==> src/rtl/inst_fetch_pkg.sv <==
// Shared definitions for the fetch/issue stage: RV32I base opcodes, the NOP
// encoding and the fetch FSM state encoding.
package inst_fetch_pkg;

  localparam logic [6:0] OP     = 7'h33;
  localparam logic [6:0] OP_IMM = 7'h13;
  localparam logic [6:0] LOAD   = 7'h03;
  localparam logic [6:0] STORE  = 7'h23;
  localparam logic [6:0] BRANCH = 7'h63;
  localparam logic [6:0] JAL    = 7'h6F;
  localparam logic [6:0] JALR   = 7'h67;
  localparam logic [6:0] LUI    = 7'h37;
  localparam logic [6:0] AUIPC  = 7'h17;

  localparam logic [31:0] NOP_INST = 32'h0000_0013;

  typedef enum logic [1:0] {
    S_FETCH = 2'd0,
    S_WAIT  = 2'd1,
    S_ISSUE = 2'd2
  } fetch_state_e;

endpackage

==> src/rtl/inst_fields.sv <==
// Splits a 32-bit RISC-V instruction word into its fixed-position fields.
// Purely combinational; shared with the decoder.
module inst_fields (
  input  logic [31:0] i_inst,
  output logic [6:0]  o_opcode,
  output logic [4:0]  o_rd,
  output logic [2:0]  o_funct3,
  output logic [4:0]  o_rs1,
  output logic [4:0]  o_rs2,
  output logic [6:0]  o_funct7
);

  assign o_opcode = i_inst[6:0];
  assign o_rd     = i_inst[11:7];
  assign o_funct3 = i_inst[14:12];
  assign o_rs1    = i_inst[19:15];
  assign o_rs2    = i_inst[24:20];
  assign o_funct7 = i_inst[31:25];

endmodule

==> src/rtl/inst_fetch.sv <==
// Instruction fetch/issue stage: req/ack fetch from instruction memory, one
// registered instruction presented over valid/ready, PC redirect with squash.
module inst_fetch
  import inst_fetch_pkg::*;
#(
  parameter int               XLEN     = 32,
  parameter logic [XLEN-1:0]  RESET_PC = 32'h0000_0000
) (
  input  logic             clk,
  input  logic             nreset,
  output logic             imem_req,
  output logic [XLEN-1:0]  imem_addr,
  input  logic             imem_ack,
  input  logic [31:0]      imem_rdata,
  output logic             inst_valid,
  input  logic             inst_ready,
  output logic [31:0]      inst,
  output logic [XLEN-1:0]  inst_pc,
  output logic [6:0]       opcode,
  output logic [4:0]       rd,
  output logic [2:0]       funct3,
  output logic [4:0]       rs1,
  output logic [4:0]       rs2,
  output logic [6:0]       funct7,
  input  logic             pc_load,
  input  logic [XLEN-1:0]  pc_load_addr
);

  fetch_state_e    r_state, w_state_nxt;
  logic [XLEN-1:0] r_pc, w_pc_nxt;
  logic            r_discard, w_discard_nxt;
  logic            r_req, w_req_nxt;
  logic [XLEN-1:0] r_addr, w_addr_nxt;
  logic            r_valid, w_valid_nxt;
  logic [31:0]     r_inst, w_inst_nxt;
  logic [XLEN-1:0] r_inst_pc, w_inst_pc_nxt;
  logic [XLEN-1:0] w_target;

  assign w_target = {pc_load_addr[XLEN-1:2], 2'b00};

  // NOTE: sequential state uses non-blocking assignments so every register
  // samples the pre-edge values regardless of process ordering.
  always_ff @(posedge clk or negedge nreset) begin
    if (!nreset) r_state <= S_FETCH;
    else         r_state <= w_state_nxt;
  end

  always_comb begin
    w_state_nxt = r_state;
    case (r_state)
      S_FETCH: w_state_nxt = S_WAIT;
      S_WAIT:  if (imem_ack) w_state_nxt = (pc_load || r_discard) ? S_FETCH : S_ISSUE;
      S_ISSUE: if (pc_load || inst_ready) w_state_nxt = S_FETCH;
      default: w_state_nxt = S_FETCH;
    endcase
  end

  // NOTE: every comb output gets a hold-value default first, so no path can
  // leave it unassigned and infer a latch.
  always_comb begin
    w_pc_nxt      = r_pc;
    w_discard_nxt = r_discard;
    w_req_nxt     = r_req;
    w_addr_nxt    = r_addr;
    w_valid_nxt   = r_valid;
    w_inst_nxt    = r_inst;
    w_inst_pc_nxt = r_inst_pc;

    if (pc_load) w_pc_nxt = w_target;

    case (r_state)
      S_FETCH: begin
        w_req_nxt  = 1'b1;
        w_addr_nxt = pc_load ? w_target : r_pc;
      end
      S_WAIT: begin
        if (imem_ack) begin
          w_req_nxt     = 1'b0;
          w_discard_nxt = 1'b0;
          if (!pc_load && !r_discard) begin
            w_valid_nxt   = 1'b1;
            w_inst_nxt    = imem_rdata;
            w_inst_pc_nxt = r_pc;
          end
        end else if (pc_load) begin
          // Address stays on the old PC until the outstanding ack arrives.
          w_discard_nxt = 1'b1;
        end
      end
      S_ISSUE: begin
        if (pc_load || inst_ready) w_valid_nxt = 1'b0;
        if (!pc_load && inst_ready) w_pc_nxt = r_pc + XLEN'(4);
      end
      default: ;
    endcase
  end

  always_ff @(posedge clk or negedge nreset) begin
    if (!nreset) begin
      r_pc      <= RESET_PC;
      r_discard <= 1'b0;
      r_req     <= 1'b0;
      r_addr    <= RESET_PC;
      r_valid   <= 1'b0;
      r_inst    <= NOP_INST;
      r_inst_pc <= RESET_PC;
    end else begin
      r_pc      <= w_pc_nxt;
      r_discard <= w_discard_nxt;
      r_req     <= w_req_nxt;
      r_addr    <= w_addr_nxt;
      r_valid   <= w_valid_nxt;
      r_inst    <= w_inst_nxt;
      r_inst_pc <= w_inst_pc_nxt;
    end
  end

  assign imem_req   = r_req;
  assign imem_addr  = r_addr;
  assign inst_valid = r_valid;
  assign inst       = r_inst;
  assign inst_pc    = r_inst_pc;

  inst_fields u_fields (
    .i_inst   (r_inst),
    .o_opcode (opcode),
    .o_rd     (rd),
    .o_funct3 (funct3),
    .o_rs1    (rs1),
    .o_rs2    (rs2),
    .o_funct7 (funct7)
  );

endmodule

==> config.mk <==
export PLATFORM = asap7
export DESIGN_NAME = inst_fetch
export DESIGN_NICKNAME = d
export VERILOG_FILES = /design/src/rtl/inst_fetch_pkg.sv /design/src/rtl/inst_fields.sv /design/src/rtl/inst_fetch.sv
export SDC_FILE = /design/constraint.sdc
export NUM_CORES = 1
export LEC_CHECK = 0
export BUFFER_PORTS_ARGS = -buffer_cell BUFx2_ASAP7_75t_R
export CORE_MARGIN = 2.5
export CORE_UTILIZATION = 49
export CORNER = BC
export DETAILED_ROUTE_END_ITERATION = 6
export HOLD_SLACK_MARGIN = 15.0
export PLACE_DENSITY = 0.84
export REMOVE_ABC_BUFFERS = 1
export SETUP_SLACK_MARGIN = 30.0
export SYNTH_ARGS = -nofsm -noshare
export SYNTH_HDL_FRONTEND = slang
export SYNTH_HIERARCHICAL = 1
export SYNTH_MINIMUM_KEEP_SIZE = 0
export SYNTH_SLANG_ARGS = --single-unit
==> constraint.sdc <==
# times in ps, capacitances in fF
create_clock -name clk -period 200 [get_ports clk]
set_input_delay 10 -clock clk [delete_from_list [all_inputs] [get_ports clk]]
set_output_delay 10 -clock clk [all_outputs]
set_load 2 [all_outputs]
== Word-level counts from Yosys, hierarchy flattened ==
Cells that the tools add are included.

* Output and inout bits: 130
* Flip-flop bits (word level): 133

* Equal/unequal tests: 5
* $add $sub $neg: 1
* Mux-type cells: 15
* Reductions and logical operators: 15

{| class="wikitable"
|+ Operator list
! kind !! count
|-
| two-way mux 32 bit || 3
|-
| adder 32 x 3 -> 32 bit, second input constant || 1
|-
| two-way mux 1 bit || 6
|-
| two-way mux 2 bit || 3
|-
| != test 2 bit, second input constant || 3
|-
| case mux 2 bit (3 select lines) || 1
|-
| AND reduction 2 bit || 3
|-
| nonzero test 2 bit || 3
|-
| case mux 1 bit (2 select lines) || 2
|-
| AND reduction 4 bit || 1
|-
| AND reduction 3 bit || 1
|-
| equality test 2 x 1 -> 1 bit, second input constant || 1
|-
| equality test 2 bit, second input constant || 1
|-
| logical AND 1 bit || 2
|-
| zero test 1 bit || 2
|-
| zero test 2 bit || 1
|-
| logical OR 1 bit || 2
|}

== Depth between registers and ports, before layout ==
Gate-level depths: netlist of run 1.

* Depth after elaboration: 5
* Mapped depth: 7
* Mapped depth without buffers: 5

== Cells and area by module ==
Netlist of run 1, hierarchy kept.

{| class="wikitable"
|+ By module, submodules not included
! module !! sequential area each (um^2) !! area an instance (um^2) !! cells an instance !! instances
|-
| inst_fetch || 50.418 || 97.438 || 688 || 1
|-
| inst_fields || 0.000 || 2.333 || 32 || 1
|}

== Worst setup path before layout of run 1 ==
OpenSTA, ideal clock, no wires.

* Path type: register to register
* Start point: register r_pc[3]
* End point: register r_pc[29]
* Stages on the path, launching flop included: 8
* Library setup time: 14.7 ps
* Arrival time: 205.6 ps
* Data required time: 185.3 ps
* Path slack: -20.3 ps
* Path through: DFFASRHQNx1 > BUFx6f > OR5x1 > OR4x1 > BUFx6f > OR5x1 > NAND2x1 > AO22x2

* Longest elaborated chain between the ends: 3

{| class="wikitable"
|+ Ends and longest elaborated chain
! element !! line !! source
|-
| start, declared || inst_fetch.sv:30 || <nowiki>logic [XLEN-1:0] r_pc, w_pc_nxt;</nowiki>
|-
| start signal, assigned || inst_fetch.sv:108 || <nowiki>r_pc <= w_pc_nxt;</nowiki>
|-
| adder 32 x 3 -> 32 bit || inst_fetch.sv:92 || <nowiki>if (!pc_load && inst_ready) w_pc_nxt = r_pc + XLEN'(4);</nowiki>
|-
| two-way mux 32 bit || inst_fetch.sv:92 ||
|-
| two-way mux 32 bit || inst_fetch.sv:71 || <nowiki>case (r_state)</nowiki>
|-
| named net w_pc_nxt[29] || inst_fetch.sv:30 ||
|}

The timed path passes the listed nets, and every way through them passes these cells.
A chain may end at the register's enable or synchronous reset.

== Worst setup path in the final report of run 1 ==
* Start point: register r_pc[6]
* End point: register r_pc[22]

The elaborated chain is that of the path after synthesis.

==> results of run 1 <==
-- cells in the mapped netlist, types with 3 or more instances --
library cell,instances
BUFx2_ASAP7_75t_R,74
AOI221x1_ASAP7_75t_R,3
AO21x1_ASAP7_75t_R,88
AND2x2_ASAP7_75t_R,39
XNOR2x1_ASAP7_75t_R,3
OA21x2_ASAP7_75t_R,42
OA211x2_ASAP7_75t_R,29
AND4x1_ASAP7_75t_R,3
OR2x2_ASAP7_75t_R,13
NOR2x1_ASAP7_75t_R,13
AO221x1_ASAP7_75t_R,5
AOI21x1_ASAP7_75t_R,6
OR5x1_ASAP7_75t_R,9
NAND2x1_ASAP7_75t_R,61
DFFASRHQNx1_ASAP7_75t_R,133
OA222x2_ASAP7_75t_R,4
NOR3x1_ASAP7_75t_R,5
INVx1_ASAP7_75t_R,131
BUFx6f_ASAP7_75t_R,3
OR4x1_ASAP7_75t_R,15
AO32x1_ASAP7_75t_R,7
OR3x1_ASAP7_75t_R,19
-- stage by stage --
stage	util (%)	setup TNS [ps]	hold WS, ps	worst slack, ps	cells
finish	80.3	-36.3	17.2	-9.47	1503
global route	80.3	-67.2	16.5	-12.4	1503
CTS	75.6	-19.2	-9.87	-4.26	1425
detailed placement	61.4	-35.8	18.1	-8.43	1129
global placement	61.4	-29.2	19.7	-7.40	1129
floorplan	-	-18552	-15.8	-255	773
-- state kept, by name, indices dropped and copies added (netlist names) --
register    count
inst_pc        32
r_discard       1
inst_valid      1
imem_req        1
r_state         2
imem_addr      32
r_pc           32
inst           32
-- final timing paths --
path                                          start                   endpoint  slack, ps  cells after the start
max                               r_pc[6]$_DFF_PN0_         r_pc[22]$_DFF_PN0_         -9                      6
max reg2reg                       r_pc[6]$_DFF_PN0_         r_pc[22]$_DFF_PN0_         -9                      6
min                                 pc_load_addr[2]          r_pc[2]$_DFF_PN0_         17                      6
min in group asynchronous                    nreset       inst[19]$_DFFE_PN0P_         18                      6
max in group asynchronous                    nreset  imem_addr[13]$_DFFE_PN0P_        107                      7
min reg2reg                imem_addr[2]$_DFFE_PN0P_   imem_addr[2]$_DFFE_PN0P_         42                      1
-- cell type report --
cell class                      count  area (µm²)
Clock inverter                      9       0.758
Timing Repair Buffer              592        49.0
Fill cell                         699        39.3
Clock buffer                       23        4.59
Tap cell                          104        3.03
Tie cell                          133        5.82
Inverter                          131        5.79
Sequential cell                   133        50.4
Multi-Input combinational cell    378        40.6
-- logic make-up after synthesis --
kind of cell / Yosys count / synth area share [%]
DFF: 133 / 50.5
buffers and inverters: 210 / 11.8
xor gates and xnor gates: 4 / 0.687
and+or+nand+nor: 180 / 16.7
other: 1 / 0.0438
AOI/OAI and AO/OA: 192 / 20.3
-- routing by layer --
layer / track usage, % / vias up / share of wire, %
M4: 4.49 / 144 / 16
M7: 0 / - / 0
M3: 21.0 / 1103 / 50
M2: 21.4 / 5369 / 29
M1: - / 3524 / -
M6: 0 / 0 / 0
M5: 2.93 / 0 / 4.5
-- power by group --
group          internal, mW  leakage, nW  switching (mW)  total [mW]
logic                  1.07         69.4            1.14        2.20
clock network         0.664         4.90           0.439        1.10
registers              1.46         15.6           0.146        1.60
-- worst reg2reg max path, stage delays in order, from the launching register on --
cell,delay (ps)
DFFASRHQNx1_ASAP7_75t_R,45
OR5x1_ASAP7_75t_R,37
OR5x1_ASAP7_75t_R,33
BUFx6f_ASAP7_75t_R,17
OR4x1_ASAP7_75t_R,28
AO21x1_ASAP7_75t_R,16
AO222x2_ASAP7_75t_R,27
-- repair_timing --
action,4_1_cts,5_1_grt
setup endpoints to repair,114,107
gates resized for setup,67,64
setup buffers,21,14
hold endpoints to repair,235,28
hold buffers,238,51
pin swaps,59,44
cloned,5,13
==> results.json, run 1 <==
{
  "m3RoutedLength_um": 1850,
  "post_synth.cell_area_avg_um2": 0.139,
  "ys_top_cells_by_area": "DFFASRHQNx1_ASAP7_75t_R (51%), AO21x1_ASAP7_75t_R (7.7%), INVx1_ASAP7_75t_R (5.7%)",
  "detail_route.first_pass.iterations": 4,
  "critPathSlowestCell": "DFFASRHQNx1_ASAP7_75t_R",
  "synth.top_cell.area_share_pct": 50.5,
  "max_vdd_drop_mv": 9.56,
  "worstSetupPathType": "register to register",
  "cts_inserted_buffers": 17,
  "m4_wire_length_um": 605,
  "post_synth_instance_area_um2": 99.8,
  "timing.final.crit_share_pct": 105,
  "route.detailed.drc": 0,
  "dr_total_vias": 10100,
  "crit_buf_inv": 1,
  "gp_congestion": 0.548,
  "route.detailed.wl_per_inst_um": 2.45,
  "clk_pin_slew_worst_paths_ps": 12,
  "area_growth_pct": 60.4,
  "initial_cell_density_of_the_core_pct": 50.0,
  "p_per_area_mw_per_mm2": 30700,
  "post-layout-total-power_mw": 4.91,
  "worst_hold_path_type": "input pin to register",
  "grt_overflow_total": 0,
  "status": "complete, but fails checks",
  "cap_violations": 0,
  "clock_skew_ps": 3.89,
  "grt_setup_unrepaired": "true",
  "grt_pass1_wl_um": 4800,
  "mostFrequentLayoutCell": "BUFx2_ASAP7_75t_R",
  "synthFlopType": "DFFASRHQNx1_ASAP7_75t_R",
  "placedInstanceArea_um2": 122,
  "insertion_delay_ps": 62,
  "fp-row-count": 52,
  "yosysSeqAreaShare_pct": 50.5,
  "worst_ep_required_time_ps": 256,
  "layout.nets": 1455,
  "critical_path.max_fanout": 8,
  "die_w_um": 19.3,
  "grt_start_max_net_pins": 48,
  "grt_usage_pct": 10.2,
  "postRouteAntennaNets": 0,
  "grt_pass1_vias": 8629,
  "postLayoutSetupSlackWorst_ps": -9.47,
  "cts-root-to-sink-buffers": 2,
  "failed_checks": "negative setup slack",
  "num_io_pins": 199,
  "dieArea_um2": 371,
  "core-area_um2": 199,
  "asyncSetResetFlopFracSynth_pct": 100,
  "ordered_list_of_cells_on_the_worst_path": "OR5x1, OR5x1, BUFx6f, OR4x1, AO21x1, AO222x2",
  "die_h_um": 19.3,
  "cts_root_buffer": "BUFx4_ASAP7_75t_R",
  "cts_htree_levels": 4,
  "power.leakage_nw": 89.9,
  "number_of_slew_limit_violations_in_the_final_report": 0,
  "buffer_ports.inserted": 196,
  "synth.distinct_cells": 33,
  "worst_path_most_repeated_cell": "OR5x1_ASAP7_75t_R",
  "crit_family": "simple AND/OR/NAND/NOR gates",
  "viasPerCell": 6.75,
  "post-dp-hpwl_um": 1960,
  "most-common-layout-cells": "BUFx2_ASAP7_75t_R (485), DFFASRHQNx1_ASAP7_75t_R (133), TIEHIx1_ASAP7_75t_R (133), INVx1_ASAP7_75t_R (128), AO21x1_ASAP7_75t_R (88)",
  "wirelength_m2_um": 1060,
  "final_routed_wirelength_across_all_metal_layers_um": 3690,
  "worstSetupEndpointType": "register",
  "arrival_time_of_the_worst_setup_path_ps": 265,
  "synth-warning-count": 33,
  "fmax_ghz": 4.77,
  "hold_viol": 0,
  "ys_ff_latch": 133,
  "max_slew_margin_pct": 67.8,
  "synth_top_area_cell": "DFFASRHQNx1_ASAP7_75t_R",
  "antennaDiodeCount": 0,
  "tritoncts": "built",
  "actual_slew_at_the_worst_max_slew_pin_ps": 103,
  "fraction_of_layout_instances_using_a_drive_strength_above_1_pct": 55.6,
  "tritoncts_num_sinks": 133,
  "synth_cells": 720,
  "stdcell_area_um2": 160,
  "setup_violations_final": 6,
  "cp-start-kind": "register",
  "crit_path_largest_cell_delay_ps": 45,
  "drt_iter0_drc": 199,
  "period_needed_ps": 209
}
Note: power is estimated with default switching activity, not from simulation.
==> run 2, diff against run 1 <==
--- a/config.mk
+++ b/config.mk
@@ -10,10 +10,12 @@
 export CORE_UTILIZATION = 49
 export CORNER = BC
 export DETAILED_ROUTE_END_ITERATION = 6
+export GPL_TIMING_DRIVEN = 0
 export HOLD_SLACK_MARGIN = 15.0
 export PLACE_DENSITY = 0.84
 export REMOVE_ABC_BUFFERS = 1
 export SETUP_SLACK_MARGIN = 30.0
+export SKIP_CTS_REPAIR_TIMING = 1
 export SYNTH_ARGS = -nofsm -noshare
 export SYNTH_HDL_FRONTEND = slang
 export SYNTH_HIERARCHICAL = 1
==> run 2 against run 1 <==
  * The flow finishes with violations (negative hold slack, negative setup slack)
  * Hold slack got worse by 19 ps
  * Non-clock buffer count decreased by 102
  * Sequential power about the same
  * Largest cell class unchanged
  * Largest power group unchanged
==> results.json, run 2 (same netlist as run 1, synthesis figures left out) <==
{
  "post-place-cells": 1078,
  "antennaDiodeCount": 0,
  "seq_power_share_pct": 34.2,
  "stdcell_area_um2": 150,
  "worstSetupEndpointType": "register",
  "arrival_time_of_the_worst_setup_path_ps": 290,
  "route.detailed.wl_per_inst_um": 2.33,
  "cts_htree_levels": 4,
  "crit_path_largest_cell_delay_ps": 59,
  "cts_root_buffer": "BUFx4_ASAP7_75t_R",
  "rrSetupSlack_ps": -34,
  "grt_setup_unrepaired": "true",
  "max_vdd_drop_mv": 10.0,
  "dieArea_um2": 371,
  "critical_path.max_fanout": 8,
  "timing.rr.start": "r_pc[7]$_DFF_PN0_",
  "worst_ep_required_time_ps": 256,
  "postLayoutSetupSlackWorst_ps": -33.7,
  "postRouteAntennaNets": 0,
  "fillerInstances": 825,
  "sw_frac_of_total_pct": 35.0,
  "placedInstanceArea_um2": 119,
  "hold_path.startpoint": "imem_rdata[15]",
  "crit_buf_inv": 0,
  "cap_violations": 0,
  "m4_wire_length_um": 484,
  "max_slew_margin_pct": 55.6,
  "multiInputGateArea_um2": 40.4,
  "cp-start-kind": "register",
  "cts_inserted_buffers": 17,
  "rr_endpoint": "r_pc[22]$_DFF_PN0_",
  "route.detailed.drc": 0,
  "m3RoutedLength_um": 1600,
  "period_needed_ps": 234,
  "critPathSlowestCell": "DFFASRHQNx1_ASAP7_75t_R",
  "hold_viol": 15,
  "post-layout-total-power_mw": 4.74,
  "crit_family": "simple AND/OR/NAND/NOR gates",
  "post-dp-hpwl_um": 1870,
  "min_delay_worst_endpoint": "inst[15]$_DFFE_PN0P_",
  "insertion_delay_ps": 63,
  "power.leakage_nw": 80.0,
  "setup.worst_path.start": "r_pc[7]$_DFF_PN0_",
  "gp_congestion": 0.542,
  "setup_violations_final": 19,
  "buffer_ports.inserted": 196,
  "cts-root-to-sink-buffers": 2,
  "grt_overflow_total": 0,
  "failed_checks": "negative hold slack, negative setup slack",
  "switching_power_mw": 1.66,
  "p_per_area_mw_per_mm2": 31500,
  "initial_cell_density_of_the_core_pct": 50.0,
  "clk_pin_slew_worst_paths_ps": 13,
  "power.share.combinational_pct": 43.1,
  "worst_hold_path_type": "input pin to register",
  "final_routed_wirelength_across_all_metal_layers_um": 3280,
  "worst_hold_path.num_cells": 5,
  "internal_power_mw": 3.08,
  "most-common-layout-cells": "BUFx2_ASAP7_75t_R (431), DFFASRHQNx1_ASAP7_75t_R (133), TIEHIx1_ASAP7_75t_R (133), INVx1_ASAP7_75t_R (126), AO21x1_ASAP7_75t_R (88)",
  "ordered_list_of_cells_on_the_worst_path": "OR5x1, OR5x2, OR4x1, AO21x1, AO222x2",
  "layout.nets": 1358,
  "status": "complete, but fails checks",
  "hold_ws_ps": -2.28,
  "grt_start_max_net_pins": 61,
  "drt_iter0_drc": 292,
  "detail_route.first_pass.iterations": 4,
  "grt_pass1_vias": 6688,
  "wirelength_m2_um": 1080,
  "mostFrequentLayoutCell": "BUFx2_ASAP7_75t_R",
  "area_growth_pct": 50.8,
  "core-area_um2": 199,
  "num_io_pins": 199,
  "preCtsSetupSlack_ps": -113,
  "grt_pass1_wl_um": 3730,
  "viasPerCell": 6.68,
  "worstSetupPathType": "register to register",
  "p_clk_share_pct": 22.7,
  "clock_skew_ps": 4.76,
  "post_layout_nonfiller_instances": 1405,
  "final-seq-area_um2": 50.4,
  "fraction_of_layout_instances_using_a_drive_strength_above_1_pct": 52.8,
  "number_of_slew_limit_violations_in_the_final_report": 0,
  "die_h_um": 19.3,
  "tritoncts": "built",
  "fmax_ghz": 4.28,
  "fp-row-count": 52,
  "timing.final.crit_share_pct": 117,
  "die_w_um": 19.3,
  "actual_slew_at_the_worst_max_slew_pin_ps": 142,
  "dr_total_vias": 9380,
  "grt_usage_pct": 7.92,
  "rr_worst_depth": 5,
  "tritoncts_num_sinks": 133,
  "highest-signal-layer": "M5"
}
[run 2: cell types whose count changed in the layout (fill, tap and decap cells not counted), moves of 4 or more]
cell / previous run / this run
NAND2x1_ASAP7_75t_R: 51 / 45
BUFx16f_ASAP7_75t_R: 1 / 5
AND2x4_ASAP7_75t_R: 33 / 7
BUFx3_ASAP7_75t_R: 62 / 37
BUFx2_ASAP7_75t_R: 485 / 431
NAND2x2_ASAP7_75t_R: 10 / 17
BUFx12f_ASAP7_75t_R: 13 / 8
AND2x2_ASAP7_75t_R: 7 / 32
BUFx6f_ASAP7_75t_R: 27 / 10
[run 2: final cells by class]
type	instances	area share [%]
repair buffers	490	26.4
flip-flops and latches	133	33.5
clock buffers	22	2.91
inverters	131	3.91
well taps	104	2.02
clock inverters	9	0.533
tie cells	133	3.87
multi-input cells	383	26.9
[run 2: worst max path at each step]
stage,end,depth (start not counted)
after global placement,inst[23]$_DFFE_PN0P_,5
after detailed placement,r_pc[22]$_DFF_PN0_,5
after floorplan,inst[23]$_DFFE_PN0P_,4
final,r_pc[22]$_DFF_PN0_,5
after global routing,r_pc[28]$_DFF_PN0_,5
after CTS,r_pc[22]$_DFF_PN0_,4
[run 2: per-stage QoR]
step,setup TNS [ps],util [%]
3_5_place_dp,-9994,59.5
6_report,-443,75.5
2_1_floorplan,-18552,-
5_1_grt,-473,75.5
4_1_cts,-4393,62.1
3_3_place_gp,-37814,58.6
[run 2: worst min-delay path: stages]
cell and delay, ps:
BUFx2_ASAP7_75t_R 10, BUFx2_ASAP7_75t_R 12, BUFx2_ASAP7_75t_R 12, AND2x2_ASAP7_75t_R 14
AO21x1_ASAP7_75t_R 13
[run 2: power by group through the flow]
stage	Clock [mW]	Combinational (mW)	Sequential, mW
after floorplan	0	1.08	1.62
after global placement	0	1.79	1.64
after detailed placement	0	1.79	1.64
after CTS	1.08	1.79	1.62
after global routing	1.11	2.13	1.63
final	1.08	2.04	1.62
[run 2: layer usage]
metal  global-route usage (%)  vias up
M1                          -     3346
M2                       17.9     5035
M3                       14.1      881
M4                       4.31      118
M5                       2.91        0
M6                          0        0
M7                          0        -
==> run 3, diff against run 2 <==
--- a/config.mk
+++ b/config.mk
@@ -12,7 +12,7 @@
 export DETAILED_ROUTE_END_ITERATION = 6
 export GPL_TIMING_DRIVEN = 0
 export HOLD_SLACK_MARGIN = 15.0
-export PLACE_DENSITY = 0.84
+export PLACE_DENSITY = 0.89
 export REMOVE_ABC_BUFFERS = 1
 export SETUP_SLACK_MARGIN = 30.0
 export SKIP_CTS_REPAIR_TIMING = 1
==> run 3 against run 2 <==
  * The flow still finishes with violations (negative hold slack, negative setup slack)
  * Routed wire length is 5.3% higher
  * Clock skew fell by 0.061 ps
  * Via count rose by 4.1%
  * Sequential share of layout area is 0.38 points lower
  * Die area is the same
  * Utilization grew 0.87 points
  * Non-clock buffer count rose by 17
  * Sequential power is essentially flat
  * Flip-flop and latch count stayed put
  * Critical path depth up 1
  * Critical endpoint is now r_pc[19]$_DFF_PN0_
  * Largest cell class unchanged
  * Largest power group unchanged
  * Highest routed layer unchanged
==> results.json, run 3 (same netlist as run 1, synthesis figures left out) <==
{
  "final_routed_wirelength_across_all_metal_layers_um": 3450,
  "layout.nets": 1378,
  "stdcell_area_um2": 152,
  "grt_pass1_vias": 6656,
  "mostFrequentLayoutCell": "BUFx2_ASAP7_75t_R",
  "cts-root-to-sink-buffers": 2,
  "rr_worst_depth": 6,
  "die_h_um": 19.3,
  "route.detailed.drc": 0,
  "buffer_ports.inserted": 196,
  "postLayoutSetupSlackWorst_ps": -32.4,
  "detail_route.first_pass.iterations": 4,
  "failed_checks": "negative hold slack, negative setup slack",
  "antennaDiodeCount": 0,
  "worstSetupEndpointType": "register",
  "cts_htree_levels": 4,
  "cts_inserted_buffers": 17,
  "number_of_slew_limit_violations_in_the_final_report": 0,
  "clock_skew_ps": 4.70,
  "most-common-layout-cells": "BUFx2_ASAP7_75t_R (434), DFFASRHQNx1_ASAP7_75t_R (133), TIEHIx1_ASAP7_75t_R (133), INVx1_ASAP7_75t_R (127), AO21x1_ASAP7_75t_R (88)",
  "grt_usage_pct": 8.01,
  "power.leakage_nw": 80.9,
  "clk_pin_slew_worst_paths_ps": 12,
  "post-dp-hpwl_um": 1870,
  "fraction_of_layout_instances_using_a_drive_strength_above_1_pct": 53.0,
  "gp_congestion": 0.543,
  "worst_ep_required_time_ps": 247,
  "setup_violations_final": 32,
  "insertion_delay_ps": 63,
  "status": "complete, but fails checks",
  "grt_setup_unrepaired": "true",
  "timing.final.crit_share_pct": 116,
  "preCtsSetupSlack_ps": -109,
  "dieArea_um2": 371,
  "area_growth_pct": 52.6,
  "p_per_area_mw_per_mm2": 31100,
  "wirelength_m2_um": 1060,
  "initial_cell_density_of_the_core_pct": 50.0,
  "tritoncts": "built",
  "worstSetupPathType": "register to register",
  "grt_start_max_net_pins": 62,
  "worst_hold_path_type": "input pin to register",
  "max_slew_margin_pct": 68.5,
  "highest-signal-layer": "M5",
  "viasPerCell": 6.85,
  "postRouteAntennaNets": 0,
  "tritoncts_num_sinks": 133,
  "arrival_time_of_the_worst_setup_path_ps": 279,
  "post-layout-total-power_mw": 4.73,
  "drt_iter0_drc": 288,
  "num_io_pins": 199,
  "fillerInstances": 771,
  "critical_path.max_fanout": 6,
  "die_w_um": 19.3,
  "cap_violations": 0,
  "worst_hold_path.num_cells": 2,
  "placedInstanceArea_um2": 119,
  "m3RoutedLength_um": 1690,
  "m4_wire_length_um": 556,
  "fmax_ghz": 4.30,
  "cp-start-kind": "register",
  "fp-row-count": 52,
  "max_vdd_drop_mv": 10.4,
  "grt_overflow_total": 0,
  "cts_root_buffer": "BUFx4_ASAP7_75t_R",
  "hold_ws_ps": -6.40,
  "actual_slew_at_the_worst_max_slew_pin_ps": 101,
  "dr_total_vias": 9766,
  "grt_pass1_wl_um": 3750,
  "hold_viol": 22,
  "period_needed_ps": 232,
  "route.detailed.wl_per_inst_um": 2.42,
  "core-area_um2": 199
}
## run 3: changes by cell type in the layout (fill, tap and decap cells not counted), moves of 2 or more
cell	before	now
BUFx6f_ASAP7_75t_R	10	17
AND2x4_ASAP7_75t_R	7	10
BUFx2_ASAP7_75t_R	431	434
BUFx12_ASAP7_75t_R	4	1
INVx2_ASAP7_75t_R	3	1
INVx3_ASAP7_75t_R	3	5
BUFx4f_ASAP7_75t_R	0	3
NAND2x1_ASAP7_75t_R	45	53
NAND2x2_ASAP7_75t_R	17	9
AND2x2_ASAP7_75t_R	32	30
INVx4_ASAP7_75t_R	3	5
BUFx3_ASAP7_75t_R	37	42
## run 3: through the flow
| stage | util, % | instances | setup TNS (ps) |
|---|---|---|---|
| floorplan | - | 773 | -18552 |
| finish | 76.3 | 1426 | -347 |
| CTS | 62.1 | 1110 | -4451 |
| detailed placement | 59.5 | 1078 | -9190 |
| global placement | 58.6 | 1073 | -37058 |
| global route | 76.3 | 1426 | -444 |
## run 3: final timing paths
kind | startpoint | to | slack [ps]
max | r_pc[4]$_DFF_PN0_ | r_pc[19]$_DFF_PN0_ | -32
min | pc_load | r_pc[24]$_DFF_PN0_ | -6
max reg2reg | r_pc[4]$_DFF_PN0_ | r_pc[19]$_DFF_PN0_ | -32
min reg2reg | imem_addr[2]$_DFFE_PN0P_ | imem_addr[2]$_DFFE_PN0P_ | 40
max in group asynchronous | nreset | inst[1]$_DFFE_PN1P_ | 136
min in group asynchronous | nreset | imem_addr[1]$_DFFE_PN0P_ | 21
## run 3: worst max-delay path, stage by stage (launching register included)
cell                     delay (ps)
DFFASRHQNx1_ASAP7_75t_R          53
OR5x1_ASAP7_75t_R                49
OR4x2_ASAP7_75t_R                44
BUFx6f_ASAP7_75t_R               18
OR3x1_ASAP7_75t_R                24
XNOR2x1_ASAP7_75t_R              10
OA21x2_ASAP7_75t_R               17
## run 3: per-layer routing
layer / track usage, % / vias to the layer above
M1: - / 3394
M2: 17.7 / 5159
M3: 14.4 / 1066
M4: 4.41 / 147
M5: 3.21 / 0
M6: 0 / 0
M7: 0 / -
## run 3: report_power, final
part | internal, mW | switching [mW]
sequential | 1.46 | 0.161
combinational | 1.01 | 1.08
clock | 0.555 | 0.467
total | 3.02 | 1.71
## run 3: layout make-up
class / instances / area, µm² / area share, %
Clock buffer: 19 / 3.67 / 2.41
Clock inverter: 13 / 1.40 / 0.919
Inverter: 131 / 5.85 / 3.84
Multi-Input combinational cell: 386 / 40.5 / 26.6
Sequential cell: 133 / 50.4 / 33.1
Tap cell: 104 / 3.03 / 1.99
Tie cell: 133 / 5.82 / 3.82
Timing Repair Buffer: 507 / 41.5 / 27.3
